**config.mk**
```make
export PLATFORM = ihp-sg13g2
export DESIGN_NAME = sat_accum
export DESIGN_NICKNAME = d
export VERILOG_FILES = /design/src/rtl/sat_accum.sv
export SDC_FILE = /design/constraint.sdc
export NUM_CORES = 1
export LEC_CHECK = 0
export BUFFER_PORTS_ARGS = -buffer_cell sg13g2_buf_4
export CORE_ASPECT_RATIO = 1.4
export CORE_MARGIN = 22
export CORE_UTILIZATION = 31
export DETAILED_ROUTE_END_ITERATION = 10
export PLACE_DENSITY = 0.51
export SLEW_MARGIN = 25
export SYNTH_ARGS = -nofsm -noshare
export SYNTH_HDL_FRONTEND = slang
export SYNTH_SLANG_ARGS = --single-unit
```
**constraint.sdc**
```tcl
create_clock -name clk -period 3.1 [get_ports clk]
set_input_delay 0.62 -clock clk [delete_from_list [all_inputs] [get_ports clk]]
set_output_delay 0.62 -clock clk [all_outputs]
set_load 0.005 [all_outputs]
```
**src/rtl/sat_accum.sv**
```systemverilog
// Saturating frame accumulator: reduces a stream of WIDTH-bit samples to one
// result per frame with unsigned/signed saturation or wrap at every addition.
module sat_accum #(
  parameter int WIDTH = 12,
  parameter int LEN_W = 8
) (
  input  logic             clk,
  input  logic             rst_n,
  input  logic             clr,
  input  logic [1:0]       mode,
  input  logic [LEN_W-1:0] len,
  input  logic             in_valid,
  output logic             in_ready,
  input  logic [WIDTH-1:0] din,
  output logic             out_valid,
  input  logic             out_ready,
  output logic [WIDTH-1:0] dout,
  output logic             ovf
);

  typedef enum logic {ST_ACC, ST_HOLD} state_t;

  localparam logic [WIDTH-1:0] SAT_UMAX = {WIDTH{1'b1}};
  localparam logic [WIDTH-1:0] SAT_SMAX = {1'b0, {(WIDTH-1){1'b1}}};
  localparam logic [WIDTH-1:0] SAT_SMIN = {1'b1, {(WIDTH-1){1'b0}}};
  localparam logic [LEN_W-1:0] LEN_ONE  = {{(LEN_W-1){1'b0}}, 1'b1};

  state_t           r_state;
  logic [WIDTH-1:0] r_acc;
  logic             r_ovf;
  logic [LEN_W-1:0] r_cnt;
  logic [1:0]       r_mode;
  logic [LEN_W-1:0] r_len;

  state_t           w_state_nxt;
  logic [WIDTH-1:0] w_acc_nxt;
  logic             w_ovf_nxt;
  logic [LEN_W-1:0] w_cnt_nxt;
  logic [1:0]       w_mode_nxt;
  logic [LEN_W-1:0] w_len_nxt;

  logic             w_accept;
  logic             w_first;
  logic [1:0]       w_mode;
  logic [LEN_W-1:0] w_len;
  logic             w_last;
  logic [WIDTH:0]   w_sum;
  logic             w_carry;
  logic             w_sovf;
  logic [WIDTH-1:0] w_step_val;
  logic             w_step_flag;

  assign in_ready  = (r_state == ST_ACC) & ~clr & rst_n;
  assign out_valid = (r_state == ST_HOLD);
  assign dout      = r_acc;
  assign ovf       = r_ovf;

  // The first sample of a frame must already see the mode/len being latched.
  assign w_accept = in_valid & in_ready;
  assign w_first  = (r_cnt == '0);
  assign w_mode   = w_first ? mode : r_mode;
  assign w_len    = w_first ? len  : r_len;
  assign w_last   = (w_len == '0) || (r_cnt == w_len - LEN_ONE);

  assign w_sum   = {1'b0, r_acc} + {1'b0, din};
  assign w_carry = w_sum[WIDTH];
  assign w_sovf  = (r_acc[WIDTH-1] == din[WIDTH-1]) &&
                   (w_sum[WIDTH-1] != r_acc[WIDTH-1]);

  always_comb begin
    // NOTE: every signal gets a default first so no path leaves it unassigned,
    // which would otherwise infer a latch.
    w_step_val  = w_sum[WIDTH-1:0];
    w_step_flag = w_carry;
    case (w_mode)
      2'b00: if (w_carry) w_step_val = SAT_UMAX;
      2'b01: begin
        w_step_flag = w_sovf;
        if (w_sovf) w_step_val = r_acc[WIDTH-1] ? SAT_SMIN : SAT_SMAX;
      end
      default: ;
    endcase
  end

  always_comb begin
    w_state_nxt = r_state;
    w_acc_nxt   = r_acc;
    w_ovf_nxt   = r_ovf;
    w_cnt_nxt   = r_cnt;
    w_mode_nxt  = r_mode;
    w_len_nxt   = r_len;
    if (clr) begin
      w_state_nxt = ST_ACC;
      w_acc_nxt   = '0;
      w_ovf_nxt   = 1'b0;
      w_cnt_nxt   = '0;
    end else begin
      case (r_state)
        ST_ACC: if (w_accept) begin
          w_acc_nxt = w_step_val;
          w_ovf_nxt = r_ovf | w_step_flag;
          if (w_first) begin
            w_mode_nxt = mode;
            w_len_nxt  = len;
          end
          // cnt parks at len-1 on the final sample so it never wraps.
          if (w_last) w_state_nxt = ST_HOLD;
          else        w_cnt_nxt   = r_cnt + LEN_ONE;
        end
        ST_HOLD: if (out_ready) begin
          w_state_nxt = ST_ACC;
          w_acc_nxt   = '0;
          w_ovf_nxt   = 1'b0;
          w_cnt_nxt   = '0;
        end
        default: w_state_nxt = ST_ACC;
      endcase
    end
  end

  // NOTE: state uses non-blocking assignments so every register samples the
  // pre-edge values, independent of statement order.
  always_ff @(posedge clk) begin
    if (!rst_n) begin
      r_state <= ST_ACC;
      r_acc   <= '0;
      r_ovf   <= 1'b0;
      r_cnt   <= '0;
      r_mode  <= 2'b00;
      r_len   <= LEN_ONE;
    end else begin
      r_state <= w_state_nxt;
      r_acc   <= w_acc_nxt;
      r_ovf   <= w_ovf_nxt;
      r_cnt   <= w_cnt_nxt;
      r_mode  <= w_mode_nxt;
      r_len   <= w_len_nxt;
    end
  end

endmodule

```
**ihp-sg13g2_excerpts/config.mk**
```make
# Some lines of ihp-sg13g2/config.mk
# A value set with ?= is a default, which the design's own settings replace.
export DONT_USE_CELLS += \
sg13g2_lgcp_1 \
sg13g2_sighold \
sg13g2_slgcp_1 \
sg13g2_dfrbp_2
export IO_PLACER_V ?= Metal2
export IO_PLACER_H ?= Metal3
export MIN_ROUTING_LAYER    ?= Metal2
export MAX_ROUTING_LAYER    ?= Metal5
```
**ihp-sg13g2_excerpts/tech.lef**
```lef
# Some lines of ihp-sg13g2/lef/sg13g2_tech.lef
LAYER Metal1
  TYPE ROUTING ;
  DIRECTION HORIZONTAL ;
  PITCH 0.42 ;
  WIDTH 0.16 ;
END Metal1
LAYER Metal2
  TYPE ROUTING ;
  DIRECTION VERTICAL ;
  PITCH 0.48 ;
  WIDTH 0.20 ;
END Metal2
LAYER Metal3
  TYPE ROUTING ;
  DIRECTION HORIZONTAL ;
  PITCH 0.42 ;
  WIDTH 0.20 ;
END Metal3
LAYER Metal4
  TYPE ROUTING ;
  DIRECTION VERTICAL ;
  PITCH 0.48 ;
  WIDTH 0.20 ;
END Metal4
LAYER Metal5
  TYPE ROUTING ;
  DIRECTION HORIZONTAL ;
  PITCH 0.42 ;
  WIDTH 0.20 ;
END Metal5
# Some lines of ihp-sg13g2/lef/sg13g2_stdcell.lef
SITE CoreSite
  CLASS CORE ;
  SIZE 0.48 BY 3.78 ;
END CoreSite
```
**ihp-sg13g2_excerpts/setRC.tcl**
```tcl
# Some lines of ihp-sg13g2/setRC.tcl
# Resistance in kohm and capacitance in pF, per um of wire. Final timing uses extracted values instead.
set_layer_rc -layer Metal2 -resistance 2.53519E-03 -capacitance 1.69121E-04
set_layer_rc -layer Metal3 -resistance 1.54329E-03 -capacitance 1.82832E-04
set_layer_rc -layer Metal4 -resistance 6.31424E-04 -capacitance 1.66454E-04
set_layer_rc -layer Metal5 -resistance 6.84051E-04 -capacitance 8.57431E-05
set_wire_rc -signal -resistance 2.07259E-03 -capacitance 1.73072E-04
set_wire_rc -clock -resistance 2.48603E-03 -capacitance 1.44812E-04
```
**ihp-sg13g2_excerpts/cells.lib**
```liberty
/* Parts of the Liberty data used for synthesis and timing (excerpt, values as in the source).
   Cells: for some kinds of gate, the type with the most instances after synthesis (run 1). It also
   covers part of the worst setup path after synthesis (run 1). Some of that path's arcs have their
   delay table, in full. Of an arc's conditions, only those that set its delay on the path are kept.
   Further tables are examples, with their first few index points only. Other cells, attributes and
   tables are omitted. */
/* ihp-sg13g2/lib/sg13g2_stdcell_typ_1p20V_25C.lib */
library (sg13g2_stdcell_typ_1p20V_25C) {
  delay_model : table_lookup;
  capacitive_load_unit (1,pf);
  leakage_power_unit : "1pW";
  time_unit : "1ns";
  voltage_unit : "1V";
  nom_temperature : 25;
  nom_voltage : 1.2;
  operating_conditions (sg13g2_stdcell_typ_1p20V_25C) {
    process : 1;
    temperature : 25;
    voltage : 1.2;
  }
  power_lut_template (POWER_7x7ds1) {
    variable_1 : input_transition_time;
    variable_2 : total_output_net_capacitance;
  }
  lu_table_template (TIMING_DELAY_7x7ds1) {
    variable_1 : input_net_transition;
    variable_2 : total_output_net_capacitance;
  }
  power_lut_template (passive_POWER_7x1ds1) {
    variable_1 : input_transition_time;
  }
  cell (sg13g2_a21oi_1) {
    area : 9.072;
    cell_leakage_power : 114.477;
    pin (Y) {
      direction : "output";
      function : "!((A1*A2)+B1)";
      max_capacitance : 0.3;
      internal_power () {
        related_pin : "B1";
        rise_power (POWER_7x7ds1) {
          index_1 ("0.0186, 0.0966");
          index_2 ("0.001, 0.0234");
          values ( \
            "0.00220478, 0.00264468", \
            "0.00214634, 0.00240001" \
          );
        }
      }
    }
    pin (A1) {
      direction : "input";
      capacitance : 0.00301392;
    }
    pin (A2) {
      direction : "input";
      capacitance : 0.00304949;
    }
    pin (B1) {
      direction : "input";
      capacitance : 0.00287829;
    }
  }
  cell (sg13g2_a221oi_1) {
    area : 14.5152;
    pin (Y) {
      direction : "output";
      function : "!((A1*A2)+(B1*B2)+C1)";
      max_capacitance : 0.3;
      timing () {
        related_pin : "A1";
        timing_sense : negative_unate;
        timing_type : combinational;
        when : "(A2 * !B1 * !B2 * !C1)";
        cell_fall (TIMING_DELAY_7x7ds1) {
          index_1 ("0.0186, 0.0966, 0.174, 0.3294, 0.6408, 1.263, 2.5074");
          index_2 ("0.001, 0.0234, 0.039, 0.0648, 0.108, 0.18, 0.3");
          values ( \
            "0.0513112, 0.151401, 0.216943, 0.323935, 0.502083, 0.797444, 1.28912", \
            "0.0874307, 0.193523, 0.25923, 0.36619, 0.54412, 0.839857, 1.33134", \
            "0.111719, 0.232021, 0.300224, 0.408135, 0.586031, 0.881494, 1.37388", \
            "0.147314, 0.294523, 0.372509, 0.488092, 0.669152, 0.964636, 1.45568", \
            "0.197578, 0.389442, 0.485829, 0.623048, 0.824796, 1.13196, 1.62447", \
            "0.264848, 0.524419, 0.650969, 0.827479, 1.07415, 1.42764, 1.95458", \
            "0.351872, 0.70733, 0.880998, 1.11602, 1.44133, 1.88687, 2.51316" \
          );
        }
      }
    }
    pin (A1) {
      direction : "input";
      capacitance : 0.00296655;
    }
    pin (A2) {
      direction : "input";
      capacitance : 0.00300247;
    }
    pin (B1) {
      direction : "input";
      capacitance : 0.00292453;
    }
    pin (B2) {
      direction : "input";
      capacitance : 0.00302059;
    }
    pin (C1) {
      direction : "input";
      capacitance : 0.0028559;
    }
  }
  cell (sg13g2_dfrbpq_1) {
    area : 48.9888;
    cell_leakage_power : 510.516;
    pin (Q) {
      direction : "output";
      function : "IQ";
      max_capacitance : 0.3;
    }
    pin (CLK) {
      direction : "input";
      capacitance : 0.00276968;
      internal_power () {
        rise_power (passive_POWER_7x1ds1) {
          index_1 ("0.0186, 0.0966, 0.174");
          values ( \
            "0.0110468, 0.0106605, 0.0106869" \
          );
        }
      }
    }
    pin (D) {
      direction : "input";
      capacitance : 0.00141962;
    }
    pin (RESET_B) {
      direction : "input";
      capacitance : 0.00508666;
    }
    ff (IQ,IQN) {
      clear : "RESET_B'";
      clocked_on : "CLK";
      next_state : "D";
    }
  }
  cell (sg13g2_nand2_1) {
    area : 7.2576;
    cell_leakage_power : 81.2456;
    pin (Y) {
      direction : "output";
      function : "!(A*B)";
      max_capacitance : 0.3;
    }
    pin (A) {
      direction : "input";
      capacitance : 0.00288593;
    }
    pin (B) {
      direction : "input";
      capacitance : 0.00297812;
    }
  }
  cell (sg13g2_nand2_2) {
    area : 10.8864;
    pin (Y) {
      direction : "output";
      function : "!(A*B)";
      max_capacitance : 0.6;
      timing () {
        related_pin : "B";
        timing_sense : negative_unate;
        timing_type : combinational;
        cell_fall (TIMING_DELAY_7x7ds1) {
          index_1 ("0.0186, 0.0966, 0.174, 0.3294, 0.6408, 1.263, 2.5074");
          index_2 ("0.001, 0.0468, 0.078, 0.1296, 0.216, 0.36, 0.6");
          values ( \
            "0.0335398, 0.133185, 0.199677, 0.309473, 0.493418, 0.799786, 1.31017", \
            "0.0573555, 0.170153, 0.237361, 0.347459, 0.53152, 0.838136, 1.34871", \
            "0.0707263, 0.201703, 0.271956, 0.383336, 0.567648, 0.874229, 1.38559", \
            "0.0874377, 0.253501, 0.332187, 0.450887, 0.638709, 0.946017, 1.45676", \
            "0.109149, 0.33448, 0.431088, 0.567201, 0.771483, 1.08904, 1.60204", \
            "0.141235, 0.454795, 0.580609, 0.752435, 0.993675, 1.34648, 1.8855", \
            "0.190172, 0.620193, 0.797667, 1.02807, 1.33693, 1.76615, 2.37824" \
          );
        }
      }
    }
    pin (A) {
      direction : "input";
      capacitance : 0.00559162;
    }
    pin (B) {
      direction : "input";
      capacitance : 0.00571313;
    }
  }
  cell (sg13g2_o21ai_1) {
    area : 9.072;
    cell_leakage_power : 126.64;
    pin (Y) {
      direction : "output";
      function : "!((A1+A2)*B1)";
      max_capacitance : 0.3;
    }
    pin (A1) {
      direction : "input";
      capacitance : 0.00337155;
    }
    pin (A2) {
      direction : "input";
      capacitance : 0.0033406;
    }
    pin (B1) {
      direction : "input";
      capacitance : 0.00320963;
    }
  }
  cell (sg13g2_or2_1) {
    area : 9.072;
    pin (X) {
      direction : "output";
      function : "(A+B)";
      max_capacitance : 0.3;
      timing () {
        related_pin : "B";
        timing_sense : positive_unate;
        timing_type : combinational;
        cell_fall (TIMING_DELAY_7x7ds1) {
          index_1 ("0.0186, 0.0966, 0.174, 0.3294, 0.6408, 1.263, 2.5074");
          index_2 ("0.001, 0.0234, 0.039, 0.0648, 0.108, 0.18, 0.3");
          values ( \
            "0.0860163, 0.150795, 0.186651, 0.244755, 0.340859, 0.500857, 0.767174", \
            "0.117977, 0.183621, 0.219802, 0.277703, 0.373874, 0.533891, 0.800031", \
            "0.140645, 0.207804, 0.244218, 0.302437, 0.398807, 0.558768, 0.825166", \
            "0.173712, 0.24389, 0.280525, 0.338969, 0.435678, 0.595908, 0.862273", \
            "0.219241, 0.296161, 0.333912, 0.39195, 0.488291, 0.648049, 0.914875", \
            "0.278542, 0.368128, 0.406942, 0.465618, 0.561354, 0.720658, 0.987016", \
            "0.355177, 0.464747, 0.507278, 0.568846, 0.667107, 0.827075, 1.09223" \
          );
        }
      }
    }
    pin (A) {
      direction : "input";
      capacitance : 0.00246875;
    }
    pin (B) {
      direction : "input";
      capacitance : 0.00229712;
    }
  }
}
```
======== Cells and area after synthesis (run 1), for the excerpt's cell types ========
instances and area
  cell              count  area (um^2)
  dfrbpq_1          32     1567.6
  a21oi_1           32     290.3
  nand2_1           29     210.5
  o21ai_1           28     254.0
  a221oi_1          8      116.1
  or2_1             6      54.4
  nand2_2           1      10.9
  other types (29)  200    2213.5
  all cells         336    4717.3

======== Cell delays on the worst setup path before layout (run 1) ========
Ideal clock, no wire load.
launch
  kind .................................... in2reg
  input arrival ........................... 0.6200 ns
arcs
  cell      arc       edge in and out  input transition (ns)  load (pF)  arc delay (ns)  output arrival (ns)
  nand2_2   B -> Y    rise -> fall     0.0000                 0.0116     0.0502          0.6702
  o21ai_1   A1 -> Y   fall -> rise     0.0558                 0.0192     0.2096          0.8798
  a221oi_1  A1 -> Y   rise -> fall     0.2228                 0.0105     0.1773          1.0571
  or2_1     B -> X    fall -> fall     0.1404                 0.0030     0.1366          1.1937
  a221oi_1  B2 -> Y   fall -> rise     0.0310                 0.0201     0.2824          1.4761
  a221oi_1  B1 -> Y   rise -> fall     0.3159                 0.0152     0.2188          1.6949
  buf_4     A -> X    fall -> fall     0.1754                 0.0316     0.1471          1.8420
  nor4_2    C -> Y    fall -> rise     0.0441                 0.0029     0.1109          1.9529
  a221oi_1  C1 -> Y   rise -> fall     0.1005                 0.0080     0.0741          2.0270
  nand2b_2  A_N -> Y  fall -> fall     0.0987                 0.0233     0.1739          2.2008
  o21ai_1   B1 -> Y   fall -> rise     0.0885                 0.0014     0.0493          2.2501
end of the path
  arrival time ............................ 2.2501 ns
  required time ........................... 2.9725 ns
  path slack .............................. 0.7224 ns

==> impl_metrics.toml, run 1 <==
[placed_design]
numPortBuffers = 41
dpl-instance-area_um2 = 5570
pre_cts_slack_ns = 0.464
gp_congestion = 0.512
dpl.hpwl_um = 8500

[floorplanning]
start_util = 0.315
rows = 38
core_um2 = 15000
die_w_um = 148
die_y_um = 190
io_pins = 42
dieArea_um2 = 28200
tap_cells = 0

[cells_and_area]
nFillCells = 1000
register_area_um2 = 1570
synthToLayoutAreaGrowth_pct = 22.5
drive_above_1_share = 0.139
layout.nets = 452
diodes = 0
multi_input_area_um2 = 2990
fin_area_um2 = 5780

[setup_path]
crit_slowest_cell = "a221oi_1"
r2r_slack_ns = 0.85
r2r_cells = 10
max_stage_delay_ns = 0.29
critical_path_class = "primary input to flip-flop"
endpoint_kind = "flip-flop"
crit_fanout = 8
worstPathRequired_ns = 3.14
cpMostUsedCell = "a221oi_1"
cp_cell_sequence = "buf_4 -> nor2_1 -> o21ai_1 -> a221oi_1 -> or2_1 -> a221oi_1 -> a221oi_1 -> buf_1 -> nor2b_1 -> a221oi_1 -> nand2b_2 -> nand4_1"
worstPathArrival_ns = 2.50
rr_endpoint = "r_cnt[6]"
r2r-start = "r_cnt[4]"
worst_setup_path_start_kind = "primary input"

[sta]
fin_setup_tns_ns = 0
final.min_clock_period_ns = 2.46
rsz0062_at_grt = "no"
setup_viol = 0
relSlewSlack = 0.857
fmax_mhz = 407
worst_slack_ns = 0.641
timing.final.crit_share = 0.793
slew_viol_final = 0
finClkSkew_ns = 0.00436
finalHoldViolCount = 0
drv_fanout = 0
worstMarginPinSlew_ns = 0.359

[logic_synthesis]
yosys.area_share.simple = 0.307
synth_comb_area_leader = "simple AND/OR/NAND/NOR gates"
synth_top_area_share = 0.332
netlist_area_um2 = 4720
ys.flop_type = "dfrbpq_1"
synth_compound_area_frac = 0.185
synth_area_leader_cell = "dfrbpq_1"
synth_xor_area_frac = 0.0523
synth_area_per_cell_um2 = 14.0
ys_types = 36
synth_area_leaders = "dfrbpq_1 (33%), mux2_1 (8.5%), a21oi_1 (6.2%)"
synth_common_cells = "a21oi_1 (32), dfrbpq_1 (32), nand2_1 (29)"
yosysSeqAreaShare = 0.332
synth_mux_area_frac = 0.0888
synth-seq-cells = 32
synthCells = 336
yosysWarnings = 1

[route]
wirelength_um = 10400
wl_per_cell_um = 24.7
drtPass1Iterations = 6
drc_errors = 0
postRouteAntennaNets = 0
vias = 2525
maxUsedRoutingLayer = "Metal4"
wl_metal3_um = 4040
post_drt_via_cell_ratio = 5.97
wl_metal2_um = 6110
drtIter0Drc = 138
dr_wl_metal4_um = 301

[clock_network]
clockBufferDepth = 2
post_cts_resized = 0
clkLatencyLatePin_ns = 0.17
root_buffer = "buf_8"
holdBufCountCts = 0
cts_setup_buffers = 0
numCtsBuffers = 9
cts.sinks = 32
clkTransAtPathRegs_ns = 0.02
cts_tree = "done"
cts-htree-levels = 3

[grt]
track_usage = 0.0535
grt_max_degree = 9
antenna_found_initial = 0
grt_first_pass_wirelength_um = 16700
overflow = 0
grt_pass1_vias = 2545

[hold_path]
hold_class = "flip-flop to flip-flop"
holdPathStages = 2
hp-start = "ovf"
min_to = "ovf"

[outcome]
status = "complete, no violations"

[power_and_ir_drop]
power.density_nw_per_um2 = 196
ir_worst_vdd_v = 0.00198
fin_total_pwr_w = 0.00114
power.leakage_nw = 595

[run]
drv_cap = 0
[per-stage QoR]
stage               hold slack (ns)  std cells   util
finish                        0.290        423  0.386
global route                  0.308        423  0.386
CTS                           0.296        423  0.386
detailed placement            0.288        414  0.372
global placement              0.286        414  0.372
floorplan                     0.269        367      -
[state kept, by name (all words and copies together) (netlist names)]
register   cells
r_mode         2
dout          12
ovf            1
out_valid      1
r_cnt          8
r_len          8
[cell families (layout without fill, tap and decap cells)]
family / Yosys count / count (layout)
AO/OA/AOI/OAI: 85 / 85
XOR/XNOR: 17 / 17
buffers and inverters: 20 / 76
flip-flops: 32 / 32
multiplexers: 23 / 23
other: 1 / 32
AND/OR/NAND/NOR: 158 / 158
[report_power, final]
group          total [W]  switching, W  internal, W
Sequential      0.000612     0.0000211     0.000591
Clock           0.000333      0.000120     0.000212
Combinational   0.000190     0.0000929    0.0000974
Total            0.00114      0.000234     0.000901
[critical path: cells and delay by family]
kind / cells / cell delay (ns)
simple gates: 5 / 0.60
buf+inv: 2 / 0.27
compound gates: 5 / 1.00
[worst max-delay path by stage]
stage	from	to	slack (ns)	cells after the start
6_report	din[1]	dout[10]	0.64	12
5_1_grt	din[1]	dout[10]	0.48	12
4_1_cts	din[1]	dout[10]	0.65	12
3_5_place_dp	din[1]	dout[10]	0.46	12
3_3_place_gp	din[1]	dout[10]	0.53	12
2_1_floorplan	din[0]	dout[8]	0.72	11
[per-layer routing]
layer / GRT usage / vias up
Metal5: 0 / -
Metal4: 0.000654 / 0
Metal1: - / 1375
Metal3: 0.0739 / 47
Metal2: 0.148 / 1103
[placed cells by master, fill, tap and decap left out, types with 2 or more instances in the layout]
| master | Yosys | routed |
|---|---|---|
| a21oi_2 | 2 | 2 |
| nor2_1 | 25 | 25 |
| xor2_1 | 6 | 6 |
| nand2_1 | 29 | 29 |
| nand2b_1 | 10 | 10 |
| mux2_1 | 22 | 22 |
| a221oi_1 | 8 | 8 |
| or4_1 | 2 | 2 |
| a22oi_1 | 3 | 3 |
| o21ai_1 | 28 | 28 |
| nor2b_1 | 8 | 8 |
| a21oi_1 | 32 | 32 |
| nand4_1 | 4 | 4 |
| xnor2_1 | 11 | 11 |
| inv_1 | 11 | 11 |
| nand3_1 | 14 | 14 |
| nor3_1 | 10 | 10 |
| buf_8 | 0 | 10 |
| nor4_1 | 9 | 9 |
| and3_1 | 4 | 4 |
| or2_1 | 6 | 6 |
| buf_4 | 4 | 41 |
| tiehi | 1 | 32 |
| a21o_1 | 12 | 12 |
| nand3b_1 | 4 | 4 |
| and2_1 | 22 | 22 |
| dfrbpq_1 | 32 | 32 |
| or3_1 | 5 | 5 |
| buf_1 | 4 | 14 |
[area by class of cell]
cell class	count	share of cell area
flip-flops and latches	32	0.271
repair buffers	56	0.125
inverters	11	0.0104
tie cells	32	0.0402
multi-input cells	283	0.517
clock buffers	9	0.0367
No activity file was read; power rests on OpenSTA's default activity.
==> run 2, diff against run 1 <==
--- a/config.mk
+++ b/config.mk
@@ -5,12 +5,13 @@
 export SDC_FILE = /design/constraint.sdc
 export NUM_CORES = 1
 export LEC_CHECK = 0
+export ABC_AREA = 1
 export BUFFER_PORTS_ARGS = -buffer_cell sg13g2_buf_4
 export CORE_ASPECT_RATIO = 1.4
 export CORE_MARGIN = 22
 export CORE_UTILIZATION = 31
 export DETAILED_ROUTE_END_ITERATION = 10
-export PLACE_DENSITY = 0.51
+export PLACE_DENSITY = 0.53
 export SLEW_MARGIN = 25
 export SYNTH_ARGS = -nofsm -noshare
 export SYNTH_HDL_FRONTEND = slang
==> constraint.sdc (replaced) <==
create_clock -name clk -period 2.13 [get_ports clk]
set_input_delay 0.426 -clock clk [delete_from_list [all_inputs] [get_ports clk]]
set_output_delay 0.426 -clock clk [all_outputs]
set_load 0.005 [all_outputs]
==> run 2 against run 1 <==
Effect of this change:
- the flow now finishes with violations (setup timing)
- flip-flop and latch count is the same
- final cell count up 19%
- clock power fell by 8.7%
- global-route usage down 0.56 points
- count of clock-buffer cells in the layout unchanged
- setup slack got worse by 0.77 ns
- final area grew 4.5%
- largest cell class unchanged
- area after synthesis down 9.0%
- register-to-register slack got worse by 0.98 ns
- critical path type is now flip-flop to flip-flop
- non-clock buffer count up 83
- power is 20% higher
==> impl_metrics.toml, run 2 <==
[outcome]
status = "finished, violations left"
violations = "setup timing"

[clock_network]
numCtsBuffers = 9
clkLatencyLatePin_ns = 0.23
holdBufCountCts = 0
cts_tree = "done"
cts-htree-levels = 3
clkTransAtPathRegs_ns = 0.04
root_buffer = "buf_4"
clockBufferDepth = 2
cts.sinks = 32

[floorplanning]
start_util = 0.317
die_w_um = 143
core_um2 = 13500
dieArea_um2 = 26300
io_pins = 42
die_y_um = 183
rows = 36
tap_cells = 0

[power_and_ir_drop]
intPower_w = 0.00109
netSwitchingFraction = 0.196
combPwrFrac = 0.162
power.leakage_nw = 493
p_sw_w = 0.000266
power.density_nw_per_um2 = 225
p_seq_frac = 0.614
fin_total_pwr_w = 0.00136
ir_worst_vdd_v = 0.00695
clkPwrFrac = 0.224

[sta]
fmax_mhz = 443
timing.final.crit_share = 1.06
final.min_clock_period_ns = 2.26
finalHoldViolCount = 0
drv_fanout = 0
slew_viol_final = 0
setup_viol = 1
relSlewSlack = 0.908
finClkSkew_ns = 0.00391
worstMarginPinSlew_ns = 0.230
rsz0062_at_grt = "yes"
worst_slack_ns = -0.129

[grt]
overflow = 0
antenna_found_initial = 0
grt_max_degree = 9
track_usage = 0.0479
grt_first_pass_wirelength_um = 14100
grt_pass1_vias = 2406

[cells_and_area]
mostFrequentLayoutCell = "buf_1"
largest_reg_flops = 12
layout.nets = 531
most-common-layout-cells = "buf_1 (91), nand2_1 (62), buf_4 (48)"
drive_above_1_share = 0.251
fin_area_um2 = 6040
diodes = 0
synthToLayoutAreaGrowth_pct = 40.6

[setup_path]
worst_setup_path_start_kind = "flip-flop"
r2r-start = "r_cnt[1]"
crit_fanout = 2
max_stage_delay_ns = 0.19
crit_slowest_cell = "dfrbpq_2"
cpMostUsedCell = "buf_1"
endpoint_kind = "flip-flop"
worstPathRequired_ns = 2.24
critical_path_class = "flip-flop to flip-flop"
crit_start = "r_cnt[1]"
worstPathArrival_ns = 2.37

[route]
wl_metal2_um = 5270
drtPass1Iterations = 4
wl_metal3_um = 3770
drtIter0Drc = 153
wirelength_um = 9380
dr_wl_metal4_um = 342
post_drt_via_cell_ratio = 5.02
drc_errors = 0
wl_per_cell_um = 18.7
postRouteAntennaNets = 0
vias = 2519

[logic_synthesis]
synth-seq-cells = 32
synth_top_area_share = 0.365
yosysSeqAreaShare = 0.365
ys_types = 29
post-synth-top-count-cell = "nand2_1"
synthCells = 333
synth_area_per_cell_um2 = 12.9
synth_area_leader_cell = "dfrbpq_1"
yosysWarnings = 1
synth_common_cells = "nand2_1 (73), dfrbpq_1 (32), o21ai_1 (28)"
synth_area_leaders = "dfrbpq_1 (37%), nand2_1 (12%), nand2_2 (6.1%)"
ys.flop_type = "dfrbpq_1"
netlist_area_um2 = 4290

[run]
drv_cap = 0

[placed_design]
numPortBuffers = 41
dpl.hpwl_um = 7230
dpl-instance-area_um2 = 5500
gp_congestion = 0.501
pre_cts_slack_ns = -0.195

[hold_path]
hold_class = "flip-flop to flip-flop"
hp-start = "r_cnt[3]"
[run 2: logic make-up (layout without fill, tap and decap cells)]
| family | after synthesis | count (layout) | synth area share |
|---|---|---|---|
| and+or+nand+nor | 181 | 181 | 0.360 |
| xor gates and xnor gates | 20 | 20 | 0.0676 |
| buffers and inverters | 37 | 175 | 0.0621 |
| other | 1 | 32 | 0.00169 |
| DFF | 32 | 32 | 0.365 |
| AOI/OAI and AO/OA | 62 | 62 | 0.144 |
[run 2: power by group through the flow]
stage	clock (W)	combinational (W)	sequential [W]
2_1_floorplan	0	0.000125	0.000842
3_3_place_gp	0	0.000197	0.000843
3_5_place_dp	0	0.000198	0.000843
4_1_cts	0.000320	0.000200	0.000833
5_1_grt	0.000340	0.000243	0.000835
6_report	0.000304	0.000220	0.000835
[run 2: layer usage]
metal / GRT usage / up-vias / part of all wire
Metal3: 0.0708 / 55 / 0.40
Metal4: 0 / 0 / 0.036
Metal2: 0.127 / 1061 / 0.56
Metal1: - / 1403 / -
Metal5: 0 / - / 0
[run 2: worst paths after layout]
| path | depth (start not counted) | to | slack [ns] |
|---|---|---|---|
| min | 2 | r_cnt[3] | 0.32 |
| max | 29 | r_cnt[1] | -0.13 |
| max reg2reg | 29 | r_cnt[1] | -0.13 |
| min reg2reg | 2 | r_cnt[3] | 0.32 |
[run 2: what timing repair did]
item | CTS | global route
resized for setup | 2 | 31
setup buffers | 5 | 34
pin swaps | 7 | 17
endpoints found under the setup margin | 1 | 22
[run 2: worst max-delay path: cells and delay by family, from the launching register on]
family	cells	cell delay, ns
buffers and inverters	26	1.70
flip-flops	1	0.19
AO/OA/AOI/OAI	1	0.07
AND/OR/NAND/NOR	2	0.14
[run 2: area by class of cell]
| class | instances | area (um^2) |
|---|---|---|
| fillers | 888 | 7480 |
| clock buffers | 9 | 131 |
| repair buffers | 139 | 1400 |
| tie cells | 32 | 232 |
| inverters | 27 | 161 |
| flip-flops and latches | 32 | 1580 |
| multi-input cells | 263 | 2530 |
[run 2: metrics by stage]
step           utilization  setup TNS [ns]  hold slack (ns)  cells
2_1_floorplan            -               0            0.275    364
5_1_grt              0.446           -1.65            0.336    502
3_3_place_gp         0.407           -1.44            0.293    458
4_1_cts              0.419               0            0.315    471
3_5_place_dp         0.407           -2.20            0.304    458
6_report             0.446          -0.129            0.320    502
==> run 3, diff against run 2 <==
--- a/config.mk
+++ b/config.mk
@@ -5,7 +5,6 @@
 export SDC_FILE = /design/constraint.sdc
 export NUM_CORES = 1
 export LEC_CHECK = 0
-export ABC_AREA = 1
 export BUFFER_PORTS_ARGS = -buffer_cell sg13g2_buf_4
 export CORE_ASPECT_RATIO = 1.4
 export CORE_MARGIN = 22
==> run 3 against run 2 <==
Effect of this change:
- the run now ends clean
- highest routed layer unchanged
- critical endpoint is now r_cnt[6]
- combinational power is 33% higher
- sequential power grew 6.6%
- worst hold slack got worse by 0.026 ns
==> impl_metrics.toml, run 3 (synthesis results as in run 1) <==
[outcome]
status = "complete, no violations"

[power_and_ir_drop]
power.leakage_nw = 585
ir_worst_vdd_v = 0.00462
power.density_nw_per_um2 = 277

[hold_path]
hp-start = "ovf"
hold_class = "flip-flop to flip-flop"
holdPathStages = 2
min_to = "ovf"

[floorplanning]
rows = 38
start_util = 0.315
die_w_um = 148
tap_cells = 0
die_y_um = 190
core_um2 = 15000
io_pins = 42
dieArea_um2 = 28200

[cells_and_area]
largest_reg_flops = 12
most-common-layout-cells = "buf_4 (43), buf_1 (35), a21oi_1 (32), tiehi (32), dfrbpq_1 (31)"
drive_above_1_share = 0.152
final_util = 0.402
nFillCells = 983
diodes = 0
layout.nets = 477
mostFrequentLayoutCell = "buf_4"
synthToLayoutAreaGrowth_pct = 27.4

[sta]
rsz0062_at_grt = "no"
fin_setup_tns_ns = 0
fmax_mhz = 501
worst_slack_ns = 0.133
timing.final.crit_share = 0.937
finClkSkew_ns = 0.00142
finalHoldViolCount = 0
worstMarginPinSlew_ns = 0.418
final.min_clock_period_ns = 2.00
setup_viol = 0
drv_fanout = 0
relSlewSlack = 0.833
holdWs_ns = 0.294
slew_viol_final = 0

[setup_path]
cp_cell_sequence = "or4_1 -> nor2_2 -> mux2_1 -> xnor2_1 -> mux2_1 -> a22oi_1 -> o21ai_1 -> a21oi_2 -> nand4_1 -> mux2_1"
critical_path_class = "flip-flop to flip-flop"
critPathTopFamily = "multiplexers"
worst_setup_path_start_kind = "flip-flop"
r2r_slack_ns = 0.13
cp_num_buf_inv = 0
crit_fanout = 8
r2r-start = "r_cnt[4]"
r2r_cells = 10
cpMostUsedCell = "mux2_1"
max_stage_delay_ns = 0.25
rr_endpoint = "r_cnt[6]"
crit_slowest_cell = "dfrbpq_1"
worstPathArrival_ns = 2.05
endpoint_kind = "flip-flop"
worstPathRequired_ns = 2.19

[route]
wl_per_cell_um = 24.2
wirelength_um = 10800
postRouteAntennaNets = 0
post_drt_via_cell_ratio = 5.89
vias = 2638
drtIter0Drc = 124
drtPass1Iterations = 4
drc_errors = 0

[clock_network]
clkTransAtPathRegs_ns = 0.03
cts_tree = "done"
cts.sinks = 32
numCtsBuffers = 9
root_buffer = "buf_8"
holdBufCountCts = 0
cts-htree-levels = 3
clockBufferDepth = 2
clkLatencyLatePin_ns = 0.17

[placed_design]
dpl.hpwl_um = 8880
numPortBuffers = 41
pre_cts_slack_ns = 0.0202
gp_congestion = 0.523

[grt]
grt.metal3_usage = 0.0783
top_usage_layer = "Metal2"
metal4_usage = 0
grt_pass1_vias = 2625
grt_first_pass_wirelength_um = 17100
antenna_found_initial = 0
track_usage = 0.0550
overflow = 0
globalRoutemetal2Util = 0.150
grt_max_degree = 9

[run]
drv_cap = 0
run 3: layout make-up:
cell class                      instances  area (um^2)  share of cell area
Clock buffer                            9          212              0.0353
Timing Repair Buffer                   81          920               0.153
Multi-Input combinational cell        283         3020               0.502
Sequential cell                        32         1570               0.261
Inverter                               11         59.9             0.00996
Tie cell                               32          232              0.0386
run 3: what timing repair did:
item	CTS	global route
endpoints found under the setup margin	0	7
setup buffers	0	3
resized for setup	0	5
run 3: worst max-delay path by stage:
stage                     slack (ns)       end  cells after the start  startpoint
after detailed placement        0.02   dout[5]                     13      din[2]
final                           0.13  r_cnt[6]                     10    r_cnt[4]
after global placement          0.06  r_cnt[2]                     12      len[1]
after floorplan                -0.03   dout[8]                     11      din[0]
after CTS                       0.10  r_cnt[1]                     11    r_cnt[4]
after global routing           0.007  r_cnt[0]                     13    r_cnt[4]
run 3: power breakdown:
| part | internal (W) | switching, W |
|---|---|---|
| Sequential | 0.000860 | 0.0000305 |
| Combinational | 0.000150 | 0.000142 |
| Clock | 0.000309 | 0.000175 |
| Total | 0.00132 | 0.000347 |
run 3: per-layer routing:
layer | wire (um) | vias to the layer above
Metal2 | 6150 | 1155
Metal4 | 430 | 0
Metal5 | 0 | -
Metal1 | - | 1418
Metal3 | 4240 | 65
run 3: through the flow:
stage          std cells  cell area, um^2  total power, W
6_report             448             6010         0.00167
5_1_grt              448             6010         0.00175
4_1_cts              445             5960         0.00169
3_5_place_dp         436             5750         0.00119
3_3_place_gp         436             5750         0.00119
2_1_floorplan        367             4950         0.00106
run 3: worst min-delay path: stages (launching register included):
cell and delay (ns):
dfrbpq_1 0.18, a21oi_1 0.05, nor2_1 0.03
